## config.mk

```make
export PLATFORM = ihp-sg13g2
export DESIGN_NAME = hex_stream_formatter
export DESIGN_NICKNAME = d
export VERILOG_FILES = /design/src/rtl/hex_stream_formatter.sv
export SDC_FILE = /design/constraint.sdc
export NUM_CORES = 1
export LEC_CHECK = 0
export BUFFER_PORTS_ARGS = -buffer_cell sg13g2_buf_2
export CAP_MARGIN = 0
export CORE_MARGIN = 20
export CORE_UTILIZATION = 45
export CTS_CLUSTER_SIZE = 4
export DETAILED_ROUTE_END_ITERATION = 10
export GPL_ROUTABILITY_DRIVEN = 1
export RECOVER_POWER = 100
export SLEW_MARGIN = 20
export SYNTH_ARGS = -nofsm -noshare
export SYNTH_HDL_FRONTEND = slang
export SYNTH_SLANG_ARGS = --single-unit
export TNS_END_PERCENT = 20
```

## constraint.sdc

```tcl
create_clock -name clk -period 2.8 [get_ports clk]
set_input_delay 0.56 -clock clk [delete_from_list [all_inputs] [get_ports clk]]
set_output_delay 0.56 -clock clk [all_outputs]
set_load 0.005 [all_outputs]
```

## src/rtl/hex_stream_formatter.sv

```systemverilog
// ASCII-hex serialiser: buffers WIDTH-bit values in a small FIFO and streams each
// one out as hex characters with an optional "0x" prefix and terminator byte.
module hex_stream_formatter #(
  parameter int          WIDTH     = 32,
  parameter int          DEPTH     = 4,
  parameter bit          UPPERCASE = 1'b0,
  parameter bit          PREFIX    = 1'b0,
  parameter bit          TERM_EN   = 1'b1,
  parameter logic [7:0]  TERM      = 8'h0A
) (
  input  logic                     clk,
  input  logic                     rst_n,
  input  logic                     in_valid,
  input  logic [WIDTH-1:0]         in_data,
  output logic                     in_ready,
  input  logic                     suppress,
  input  logic                     output_busy,
  output logic                     output_en,
  output logic [7:0]               output_data,
  output logic [$clog2(DEPTH):0]   fifo_count,
  output logic                     idle
);

  localparam int NDIG = (WIDTH + 3) / 4;
  localparam int SW   = NDIG * 4;
  localparam int AW   = $clog2(DEPTH);
  localparam int CW   = AW + 1;
  localparam int NW   = $clog2(NDIG + 1);

  typedef enum logic [2:0] {
    S_IDLE, S_LOAD, S_PFX0, S_PFX1, S_DIGITS, S_TERM
  } state_t;

  state_t             state, state_next;
  logic [WIDTH-1:0]   mem [DEPTH];
  logic [AW-1:0]      wr_ptr, rd_ptr;
  logic [CW-1:0]      count;
  logic [SW-1:0]      sreg;
  logic [NW-1:0]      ndig;
  logic [NW-1:0]      lz;
  logic               sup;
  logic               push, pop, byte_pending, found;
  logic [3:0]         nib;
  logic [7:0]         digit_byte, byte_out;

  assign in_ready   = (count != CW'(DEPTH));
  assign push       = in_valid & in_ready;
  assign pop        = (state == S_IDLE) && (count != '0);
  assign fifo_count = count;
  assign idle       = (state == S_IDLE) && (count == '0);

  // NOTE: the storage array carries no reset; only pointers and count define validity.
  always_ff @(posedge clk) begin
    if (push) mem[wr_ptr] <= in_data;
  end

  // NOTE: sequential state uses non-blocking assignments so every register sees pre-edge values.
  always_ff @(posedge clk or negedge rst_n) begin
    if (!rst_n) begin
      wr_ptr <= '0;
      rd_ptr <= '0;
      count  <= '0;
    end else begin
      if (push) wr_ptr <= wr_ptr + 1'b1;
      if (pop)  rd_ptr <= rd_ptr + 1'b1;
      case ({push, pop})
        2'b10:   count <= count + 1'b1;
        2'b01:   count <= count - 1'b1;
        default: count <= count;
      endcase
    end
  end

  // Leading-zero nibble count; the last nibble is never skipped so zero prints "0".
  always_comb begin
    lz    = '0;
    found = 1'b0;
    for (int i = 0; i < NDIG - 1; i++) begin
      if (!found) begin
        if (sreg[SW-1-4*i -: 4] == 4'h0) lz = lz + 1'b1;
        else                             found = 1'b1;
      end
    end
    if (!sup) lz = '0;
  end

  assign nib        = sreg[SW-1 -: 4];
  assign digit_byte = (nib < 4'd10) ? 8'h30 + {4'h0, nib}
                                    : (UPPERCASE ? 8'h41 : 8'h61) + {4'h0, nib} - 8'd10;

  // NOTE: every output of this block gets a default first, so no latches are inferred.
  always_comb begin
    state_next   = state;
    byte_pending = 1'b0;
    byte_out     = 8'h00;
    case (state)
      S_IDLE:   if (pop) state_next = S_LOAD;
      S_LOAD:   state_next = PREFIX ? S_PFX0 : S_DIGITS;
      S_PFX0: begin
        byte_pending = 1'b1;
        byte_out     = 8'h30;
        if (!output_busy) state_next = S_PFX1;
      end
      S_PFX1: begin
        byte_pending = 1'b1;
        byte_out     = 8'h78;
        if (!output_busy) state_next = S_DIGITS;
      end
      S_DIGITS: begin
        byte_pending = 1'b1;
        byte_out     = digit_byte;
        if (!output_busy && ndig == NW'(1)) state_next = TERM_EN ? S_TERM : S_IDLE;
      end
      S_TERM: begin
        byte_pending = 1'b1;
        byte_out     = TERM;
        if (!output_busy) state_next = S_IDLE;
      end
      default:  state_next = S_IDLE;
    endcase
  end

  assign output_en   = byte_pending & ~output_busy;
  assign output_data = byte_out;

  always_ff @(posedge clk or negedge rst_n) begin
    if (!rst_n) begin
      state <= S_IDLE;
      sreg  <= '0;
      ndig  <= '0;
      sup   <= 1'b0;
    end else begin
      state <= state_next;
      case (state)
        S_IDLE: if (pop) begin
          sreg <= SW'(mem[rd_ptr]);
          sup  <= suppress;
        end
        S_LOAD: begin
          sreg <= sreg << {lz, 2'b00};
          ndig <= NW'(NDIG) - lz;
        end
        S_DIGITS: if (!output_busy) begin
          sreg <= sreg << 4;
          ndig <= ndig - 1'b1;
        end
        default: ;
      endcase
    end
  end

endmodule

```

==> results of run 1 <==
[area by class of cell]
class / count / area (um^2)
timing repair buffer: 133 / 1030
clock inverter: 15 / 81.6
sequential: 175 / 8570
inverter: 28 / 152
fill: 2043 / 17900
multi-input combinational: 544 / 7490
clock buffer: 49 / 1500
tie: 129 / 936
[cell usage after synthesis (2+ instances only)]
library cell	instances	area (um^2)
nor2b_1	12	109
nand2_1	47	341
nand4_1	10	109
o21ai_1	51	463
nand2b_1	11	99.8
nand3_1	24	218
xnor2_1	6	87.1
nor4_1	3	32.7
a21oi_1	40	363
dfrbpq_1	175	8570
and2_1	9	81.6
mux4_1	36	1370
nor4_2	6	131
a21o_1	8	102
xor2_1	2	29.0
or4_1	4	58.1
buf_2	37	336
nor3_1	23	209
nand3b_1	2	25.4
buf_1	53	385
a22oi_1	53	575
or2_1	2	18.1
mux2_1	138	2500
inv_1	28	152
buf_8	4	94.3
a221oi_1	19	276
nor2_1	32	232
buf_4	10	145
[per-layer routing]
| metal | GRT usage (%) | wire length [um] |
|---|---|---|
| Metal4 | 0.347 | 1370 |
| Metal3 | 13.2 | 15200 |
| Metal5 | 0 | 42 |
| Metal2 | 18.8 | 16200 |
[metrics by stage]
stage | cell area [um^2] | power, W | util [%] | hold slack (ns) | setup slack [ns]
6_report | 19800 | 0.0122 | 52.5 | 0.315 | 0.495
4_1_cts | 19800 | 0.0122 | 52.6 | 0.318 | 0.812
5_1_grt | 19800 | 0.0128 | 52.5 | 0.322 | 0.353
2_1_floorplan | 18200 | 0.00869 | - | 0.299 | 1.25
3_5_place_dp | 18200 | 0.00965 | 48.4 | 0.309 | 0.858
3_3_place_gp | 18200 | 0.00961 | 48.4 | 0.304 | 0.886
[flip-flops by register name, summed over array words and instances (netlist names)]
name	flops
fifo_count	3
mem	128
ndig	4
rd_ptr	2
sreg	32
state	3
sup	1
wr_ptr	2
[how the worst max path moves through the flow]
stage          slack, ns        endpoint         from
2_1_floorplan       1.25         sreg[4]  output_busy
3_3_place_gp        0.89        sreg[19]  output_busy
3_5_place_dp        0.86      mem[3][15]     in_valid
4_1_cts             0.81  output_data[2]     state[2]
5_1_grt             0.35        sreg[22]     sreg[23]
6_report            0.49        sreg[22]     sreg[23]
[power by group]
group | internal [W] | switching [W]
registers | 0.00513 | 0.000667
logic | 0.00198 | 0.00184
clock network | 0.00171 | 0.000820
[kinds of logic (layout without fill, tap and decap cells)]
group           count (synthesis)  in the layout  synth area share [%]
xor+xnor                        8              8                 0.673
mux                           174            174                  22.5
flops                         175            175                  49.7
other cells                     2            129                0.0841
buf+inv                       133            225                  6.71
compound gates                171            171                  10.3
simple gates                  191            191                  10.1
[worst reg2reg max path: stages, from the launching register on]
cell	delay, ns
dfrbpq_1	0.24
nor4_1	0.55
a221oi_1	0.38
nor2_1	0.32
buf_2	0.25
mux4_1	0.27
nor2_1	0.08
a221oi_1	0.08
==> flow_summary.json, run 1 <==
{
  "first_pass_iters": 5,
  "postCtsSetupRepairBufs": 0,
  "syn_area_mm2": 0.0173,
  "grt_pass1_wl_um": 51000,
  "hold_viol": 0,
  "syn-instance-count": 854,
  "p_leak_nw": 1240,
  "max_freq_mhz": 434,
  "layout_commonest_cell": "dfrbpq_1",
  "cts_root_buffer": "buf_8",
  "power_density_mw_per_mm2": 615,
  "crit_path_end_kind": "flip-flop",
  "placedCellCount": 1009,
  "worstPathCellList": "nor4_1 -> a221oi_1 -> nor2_1 -> buf_2 -> mux4_1 -> nor2_1 -> a221oi_1",
  "drive_gt1_share_pct": 8.67,
  "antennaDiodeCount": 0,
  "crit_path_top_delay_cell": "nor4_1",
  "rr_worst_depth": 7,
  "drt_first_iter_violations": 488,
  "ys_seq_area_share_pct": 49.7,
  "vias": 7080,
  "cts-buffers-inserted": 49,
  "pin_count": 51,
  "port_buffers": 49,
  "hold_start": "mem[2][8]",
  "rsz0062_at_grt": "false",
  "path_delay_family": "simple AND/OR/NAND/NOR gates",
  "clock_path_buffers": 3,
  "relSlewSlack_pct": 75.3,
  "post_cts_resized": 0,
  "area_delta_synth_final_pct": 14.6,
  "finalSetupTns_ns": 0,
  "avgSynthCellArea_um2": 20.2,
  "grt.total_usage_pct": 7.91,
  "fin_crit_ns": 2.31,
  "status": "finished, violations left",
  "viasPerCell": 6.60,
  "clock-sinks": 175,
  "clock_skew_ns": 0.00660,
  "cp.required_ns": 3.03,
  "violations": "fanout limit",
  "antenna_found_initial": 0,
  "ys.flop_type": "dfrbpq_1",
  "cp-start-kind": "flip-flop",
  "maxCapViolCount": 0,
  "route.detailed.drc": 0,
  "grt_pass1_vias": 7428,
  "crit_type": "reg -> reg",
  "path_buf_inv": 1,
  "yosysWarningCount": 1,
  "dieArea_mm2": 0.0556,
  "finalNonFillerCells": 1073,
  "r2r_slack_ns": 0.49,
  "crit_arrival_ns": 2.54,
  "htree_num_levels": 5,
  "die_h_um": 236,
  "ir_drop_uv": 6400,
  "globalplace.congestion": 0.506,
  "start_util_pct": 45.8,
  "period_share_pct": 82.3,
  "max_stage_delay_ns": 0.55,
  "tap_cells": 0,
  "r2r-end": "sreg[22]",
  "grt_overflow": 0,
  "num_rows": 51,
  "setup_viol": 0,
  "final_cell_mix": "dfrbpq_1 (175), mux2_1 (138), tiehi (128)",
  "wl_per_cell_um": 30.6,
  "ant_nets": 0,
  "slew_violations": 0,
  "drv_fanout": 1,
  "cts.clk_slew.worst_paths_ns": 0.03,
  "grt_max_degree": 17,
  "whs_endpoint": "mem[2][8]",
  "min_path_cells": 1,
  "synth_cell_types": 37,
  "ys_seq_elements": 175,
  "cts_tree": "built",
  "wl_um": 32800,
  "hold_path.class": "reg -> reg",
  "final_nets": 1097,
  "clkLatencyLatePin_ns": 0.37,
  "dpl.hpwl_um": 24700,
  "die_x_um": 236,
  "r2r_start": "sreg[23]",
  "fp.coreArea_mm2": 0.0377,
  "path_max_fanout": 8,
  "ctsHoldBuffers": 0,
  "cp.depth": 7,
  "max_slew.worst_pin.slew_ns": 0.620
}
(Power assumes the default switching activity.)
==> run 2: changes to the inputs <==
--- a/config.mk
+++ b/config.mk
@@ -12,6 +12,7 @@
 export CTS_CLUSTER_SIZE = 4
 export DETAILED_ROUTE_END_ITERATION = 10
 export GPL_ROUTABILITY_DRIVEN = 1
+export PLACE_DENSITY = 0.66
 export RECOVER_POWER = 100
 export SLEW_MARGIN = 20
 export SYNTH_ARGS = -nofsm -noshare
==> constraint.sdc (replaced) <==
create_clock -name clk -period 2 [get_ports clk]
set_input_delay 0.4 -clock clk [delete_from_list [all_inputs] [get_ports clk]]
set_output_delay 0.4 -clock clk [all_outputs]
set_load 0.005 [all_outputs]
==> flow_summary.json, run 2 (synthesis gave the netlist of run 1 again) <==
{
  "die_x_um": 236,
  "ctsHoldBuffers": 0,
  "regArea_mm2": 0.00857,
  "ir_drop_uv": 12100,
  "cts_root_buffer": "buf_8",
  "violations": "fanout limit",
  "postCtsSetupRepairBufs": 0,
  "clock_path_buffers": 3,
  "multi_input_area_mm2": 0.00751,
  "final_cell_mix": "dfrbpq_1 (175), mux2_1 (138), tiehi (128)",
  "max_freq_mhz": 538,
  "status": "finished, violations left",
  "grt.total_usage_pct": 8.11,
  "hold_path.class": "in -> reg",
  "dpl.hpwl_um": 24900,
  "reg_top3": "mem x128, sreg x32, ndig x4",
  "layout_commonest_cell": "dfrbpq_1",
  "crit_arrival_ns": 2.09,
  "wl_per_cell_um": 30.6,
  "start_util_pct": 45.8,
  "pin_count": 51,
  "drt_first_iter_violations": 455,
  "grt_overflow": 0,
  "tap_cells": 0,
  "antennaDiodeCount": 0,
  "clock-sinks": 175,
  "crit_type": "reg -> reg",
  "period_share_pct": 93.0,
  "clock_skew_ns": 0.00691,
  "top_register": "mem",
  "num_rows": 51,
  "largest_reg_flops": 128,
  "port_buffers": 49,
  "antenna_found_initial": 0,
  "hold_viol": 0,
  "maxCapViolCount": 0,
  "fill_cells": 2040,
  "final_util_pct": 53.1,
  "drive_gt1_share_pct": 9.85,
  "cp-start-kind": "flip-flop",
  "finalSetupTns_ns": 0,
  "area_delta_synth_final_pct": 16.0,
  "route.detailed.drc": 0,
  "grt_pass1_vias": 7492,
  "fin_crit_ns": 1.86,
  "finalNonFillerCells": 1096,
  "clkLatencyLatePin_ns": 0.38,
  "cts_tree": "built",
  "ant_nets": 0,
  "globalplace.congestion": 0.522,
  "setup_viol": 0,
  "fp.coreArea_mm2": 0.0377,
  "relSlewSlack_pct": 82.7,
  "post_cts_resized": 0,
  "grt_max_degree": 17,
  "placedCellCount": 1032,
  "cp.required_ns": 2.23,
  "grt_pass1_wl_um": 51800,
  "wl_um": 33600,
  "htree_num_levels": 5,
  "drv_fanout": 1,
  "vias": 7136,
  "cts-buffers-inserted": 49,
  "path_max_fanout": 8,
  "crit_path_end_kind": "flip-flop",
  "die_h_um": 236,
  "dieArea_mm2": 0.0556,
  "power_density_mw_per_mm2": 859,
  "cts.clk_slew.worst_paths_ns": 0.03,
  "slew_violations": 0,
  "rsz0062_at_grt": "false",
  "final_nets": 1120,
  "first_pass_iters": 4,
  "viasPerCell": 6.51,
  "max_slew.worst_pin.slew_ns": 0.434,
  "p_leak_nw": 1230
}
run 2: cell type report:
type | count | area share (%)
Sequential cell | 175 | 42.9
Multi-Input combinational cell | 544 | 37.6
Clock buffer | 49 | 7.52
Timing Repair Buffer | 156 | 6.22
Tie cell | 129 | 4.68
Inverter | 28 | 0.762
Clock inverter | 15 | 0.408
run 2: critical path, stage by stage (launching register included):
cell	delay, ns
dfrbpq_1	0.27
nor4_2	0.31
nand2_1	0.16
a21oi_1	0.21
buf_1	0.20
buf_1	0.16
nand4_1	0.15
nand3_1	0.08
a21oi_1	0.05
a221oi_1	0.14
run 2: worst paths after layout:
kind                        endpoint  slack [ns]      start  cells after the start
hold reg to reg            mem[1][7]        0.31  mem[1][7]                      1
min in group asynchronous        sup        0.39      rst_n                      1
setup reg to reg            sreg[30]        0.14   sreg[15]                      9
setup / recovery            sreg[30]        0.14   sreg[15]                      9
hold / removal                   sup        0.22   suppress                      2
max in group asynchronous   sreg[16]        1.13      rst_n                      3
run 2: where the power goes:
part	internal [W]	switching [W]	total (W)
sequential	0.00719	0.000861	0.00805
combinational	0.00287	0.00270	0.00556
clock	0.00240	0.00117	0.00356
run 2: routing by layer:
metal   track usage (%)  wire [um]  up-vias
Metal5                0         61        -
Metal4            0.537       1710        8
Metal3             13.2      15100      218
Metal1                -          -     3621
Metal2             19.4      16700     3289
run 2: per-stage QoR:
stage                     cell area, um^2  power (W)  setup WS, ns  hold slack (ns)
after floorplan                     18200     0.0122         0.467            0.299
after detailed placement            18400     0.0136         0.157            0.311
after global routing                20000     0.0180        0.0251            0.192
final                               20000     0.0172         0.140            0.221
after global placement              18400     0.0135         0.168            0.307
after CTS                           20000     0.0172         0.121            0.200
==> run 3: changes to the inputs <==
--- a/config.mk
+++ b/config.mk
@@ -7,14 +7,16 @@
 export LEC_CHECK = 0
 export BUFFER_PORTS_ARGS = -buffer_cell sg13g2_buf_2
 export CAP_MARGIN = 0
+export CELL_PAD_IN_SITES_DETAIL_PLACEMENT = 1
+export CELL_PAD_IN_SITES_GLOBAL_PLACEMENT = 2
 export CORE_MARGIN = 20
-export CORE_UTILIZATION = 45
+export CORE_UTILIZATION = 44
 export CTS_CLUSTER_SIZE = 4
 export DETAILED_ROUTE_END_ITERATION = 10
 export GPL_ROUTABILITY_DRIVEN = 1
-export PLACE_DENSITY = 0.66
+export PLACE_DENSITY_LB_ADDON = 0.1
 export RECOVER_POWER = 100
-export SLEW_MARGIN = 20
+export SLEW_MARGIN = 5
 export SYNTH_ARGS = -nofsm -noshare
 export SYNTH_HDL_FRONTEND = slang
 export SYNTH_SLANG_ARGS = --single-unit
==> constraint.sdc (replaced) <==
create_clock -name clk -period 1.8 [get_ports clk]
set_input_delay 0.36 -clock clk [delete_from_list [all_inputs] [get_ports clk]]
set_output_delay 0.36 -clock clk [all_outputs]
set_load 0.005 [all_outputs]
==> flow_summary.json, run 3 (synthesis gave the netlist of run 1 again) <==
{
  "status": "finished, violations left",
  "violations": "fanout limit",
  "start_util_pct": 45.3,
  "regArea_mm2": 0.00857,
  "period_share_pct": 94.6,
  "viasPerCell": 6.55,
  "rsz0062_at_grt": "true",
  "p_leak_nw": 1160,
  "drive_gt1_share_pct": 11.1,
  "layout_commonest_cell": "dfrbpq_1",
  "wl_per_cell_um": 34.8,
  "first_pass_iters": 4,
  "final_util_pct": 53.1,
  "dieArea_mm2": 0.0566,
  "cts_root_buffer": "buf_8",
  "die_h_um": 238,
  "final_nets": 1145,
  "hold_path.class": "in -> reg",
  "grt_max_degree": 17,
  "maxCapViolCount": 0,
  "dr_wl_metal3_um": 17500,
  "wl_metal2_um": 20800,
  "clock_path_buffers": 3,
  "area_delta_synth_final_pct": 17.4,
  "fin_ws_ns": 0.0974,
  "clock_skew_ns": 0.0181,
  "cts.clk_slew.worst_paths_ns": 0.03,
  "slew_violations": 0,
  "pin_count": 51,
  "crit_type": "reg -> out",
  "clock-sinks": 175,
  "globalplace.congestion": 0.486,
  "dpl.hpwl_um": 29800,
  "crit_arrival_ns": 1.34,
  "multi_input_area_mm2": 0.00752,
  "ir_drop_uv": 12400,
  "hold_viol": 0,
  "p_total_w": 0.0195,
  "ant_nets": 0,
  "placed_area_mm2": 0.0187,
  "drv_fanout": 1,
  "cts_tree": "built",
  "final_cell_mix": "dfrbpq_1 (175), mux2_1 (138), tiehi (128)",
  "setup_viol": 0,
  "power_density_mw_per_mm2": 964,
  "htree_num_levels": 5,
  "grt.total_usage_pct": 8.99,
  "grt_overflow": 0,
  "max_freq_mhz": 587,
  "finalInstanceArea_mm2": 0.0202,
  "crit_path_end_kind": "output pin",
  "largest_reg_flops": 128,
  "grt_pass1_wl_um": 59200,
  "port_buffers": 49,
  "top_register": "mem",
  "tap_cells": 0,
  "num_rows": 51,
  "grt_pass1_vias": 7907,
  "antenna_found_initial": 0,
  "clkLatencyLatePin_ns": 0.38,
  "reg_top3": "mem x128, sreg x32, ndig x4",
  "min_path_cells": 2,
  "rr_worst_depth": 9,
  "vias": 7340,
  "die_x_um": 238,
  "route.detailed.drc": 0,
  "fp.coreArea_mm2": 0.0381,
  "cp.required_ns": 1.44,
  "antennaDiodeCount": 0,
  "fill_cells": 2357,
  "max_slew.worst_pin.slew_ns": 0.570,
  "cts-buffers-inserted": 49,
  "path_max_fanout": 6,
  "wl_um": 39000,
  "place_ws_ns": 0.0424,
  "routed-wl-metal4_um": 777,
  "fin_crit_ns": 1.70,
  "cp-start-kind": "flip-flop",
  "relSlewSlack_pct": 77.3,
  "drt_first_iter_violations": 481,
  "ctsHoldBuffers": 0
}
-- run 3: final cells by class --
type / count / share of cell area (%)
Clock buffer: 49 / 7.43
Sequential cell: 175 / 42.3
Tie cell: 129 / 4.62
Multi-Input combinational cell: 544 / 37.1
Clock inverter: 15 / 0.403
Timing Repair Buffer: 181 / 7.32
Inverter: 28 / 0.753
-- run 3: final timing paths --
path,from,endpoint,slack [ns]
setup / recovery,state[1],output_data[4],0.1
hold / removal,suppress,sup,0.17
setup reg to reg,sreg[29],sreg[14],0.1
hold reg to reg,mem[1][16],mem[1][16],0.32
max in group asynchronous,rst_n,sreg[7],0.97
min in group asynchronous,rst_n,state[1],0.36
-- run 3: per-stage QoR --
step | TNS [ns] | instances | hold WS [ns]
floorplan | 0 | 981 | 0.299
global placement | 0 | 1049 | 0.306
detailed placement | 0 | 1049 | 0.311
CTS | 0 | 1113 | 0.154
global route | -0.0773 | 1121 | 0.110
finish | 0 | 1121 | 0.171
-- run 3: where the power goes --
group / switching (W) / total [W] / internal [W]
registers: 0.000918 / 0.00890 / 0.00799
logic: 0.00336 / 0.00664 / 0.00328
clock network: 0.00131 / 0.00398 / 0.00266
-- run 3: per-layer routing --
| metal | up-vias | part of all wire [%] | track usage, % |
|---|---|---|---|
| Metal1 | 3669 | - | - |
| Metal4 | 0 | 2.0 | 0.0152 |
| Metal5 | - | 0 | 0 |
| Metal3 | 138 | 45 | 14.5 |
| Metal2 | 3533 | 53 | 22.3 |
-- run 3: critical path: stages, from the launching register on --
cell	delay [ns]
dfrbpq_1	0.21
nand2b_1	0.19
nor2_1	0.19
buf_1	0.18
nand2_1	0.08
nand2_1	0.05
buf_2	0.08
-- run 3: timing repair --
item | in CTS | in global routing
setup buffers | 0 | 8
gates resized for setup | 0 | 7
endpoints found under the setup margin | 0 | 24
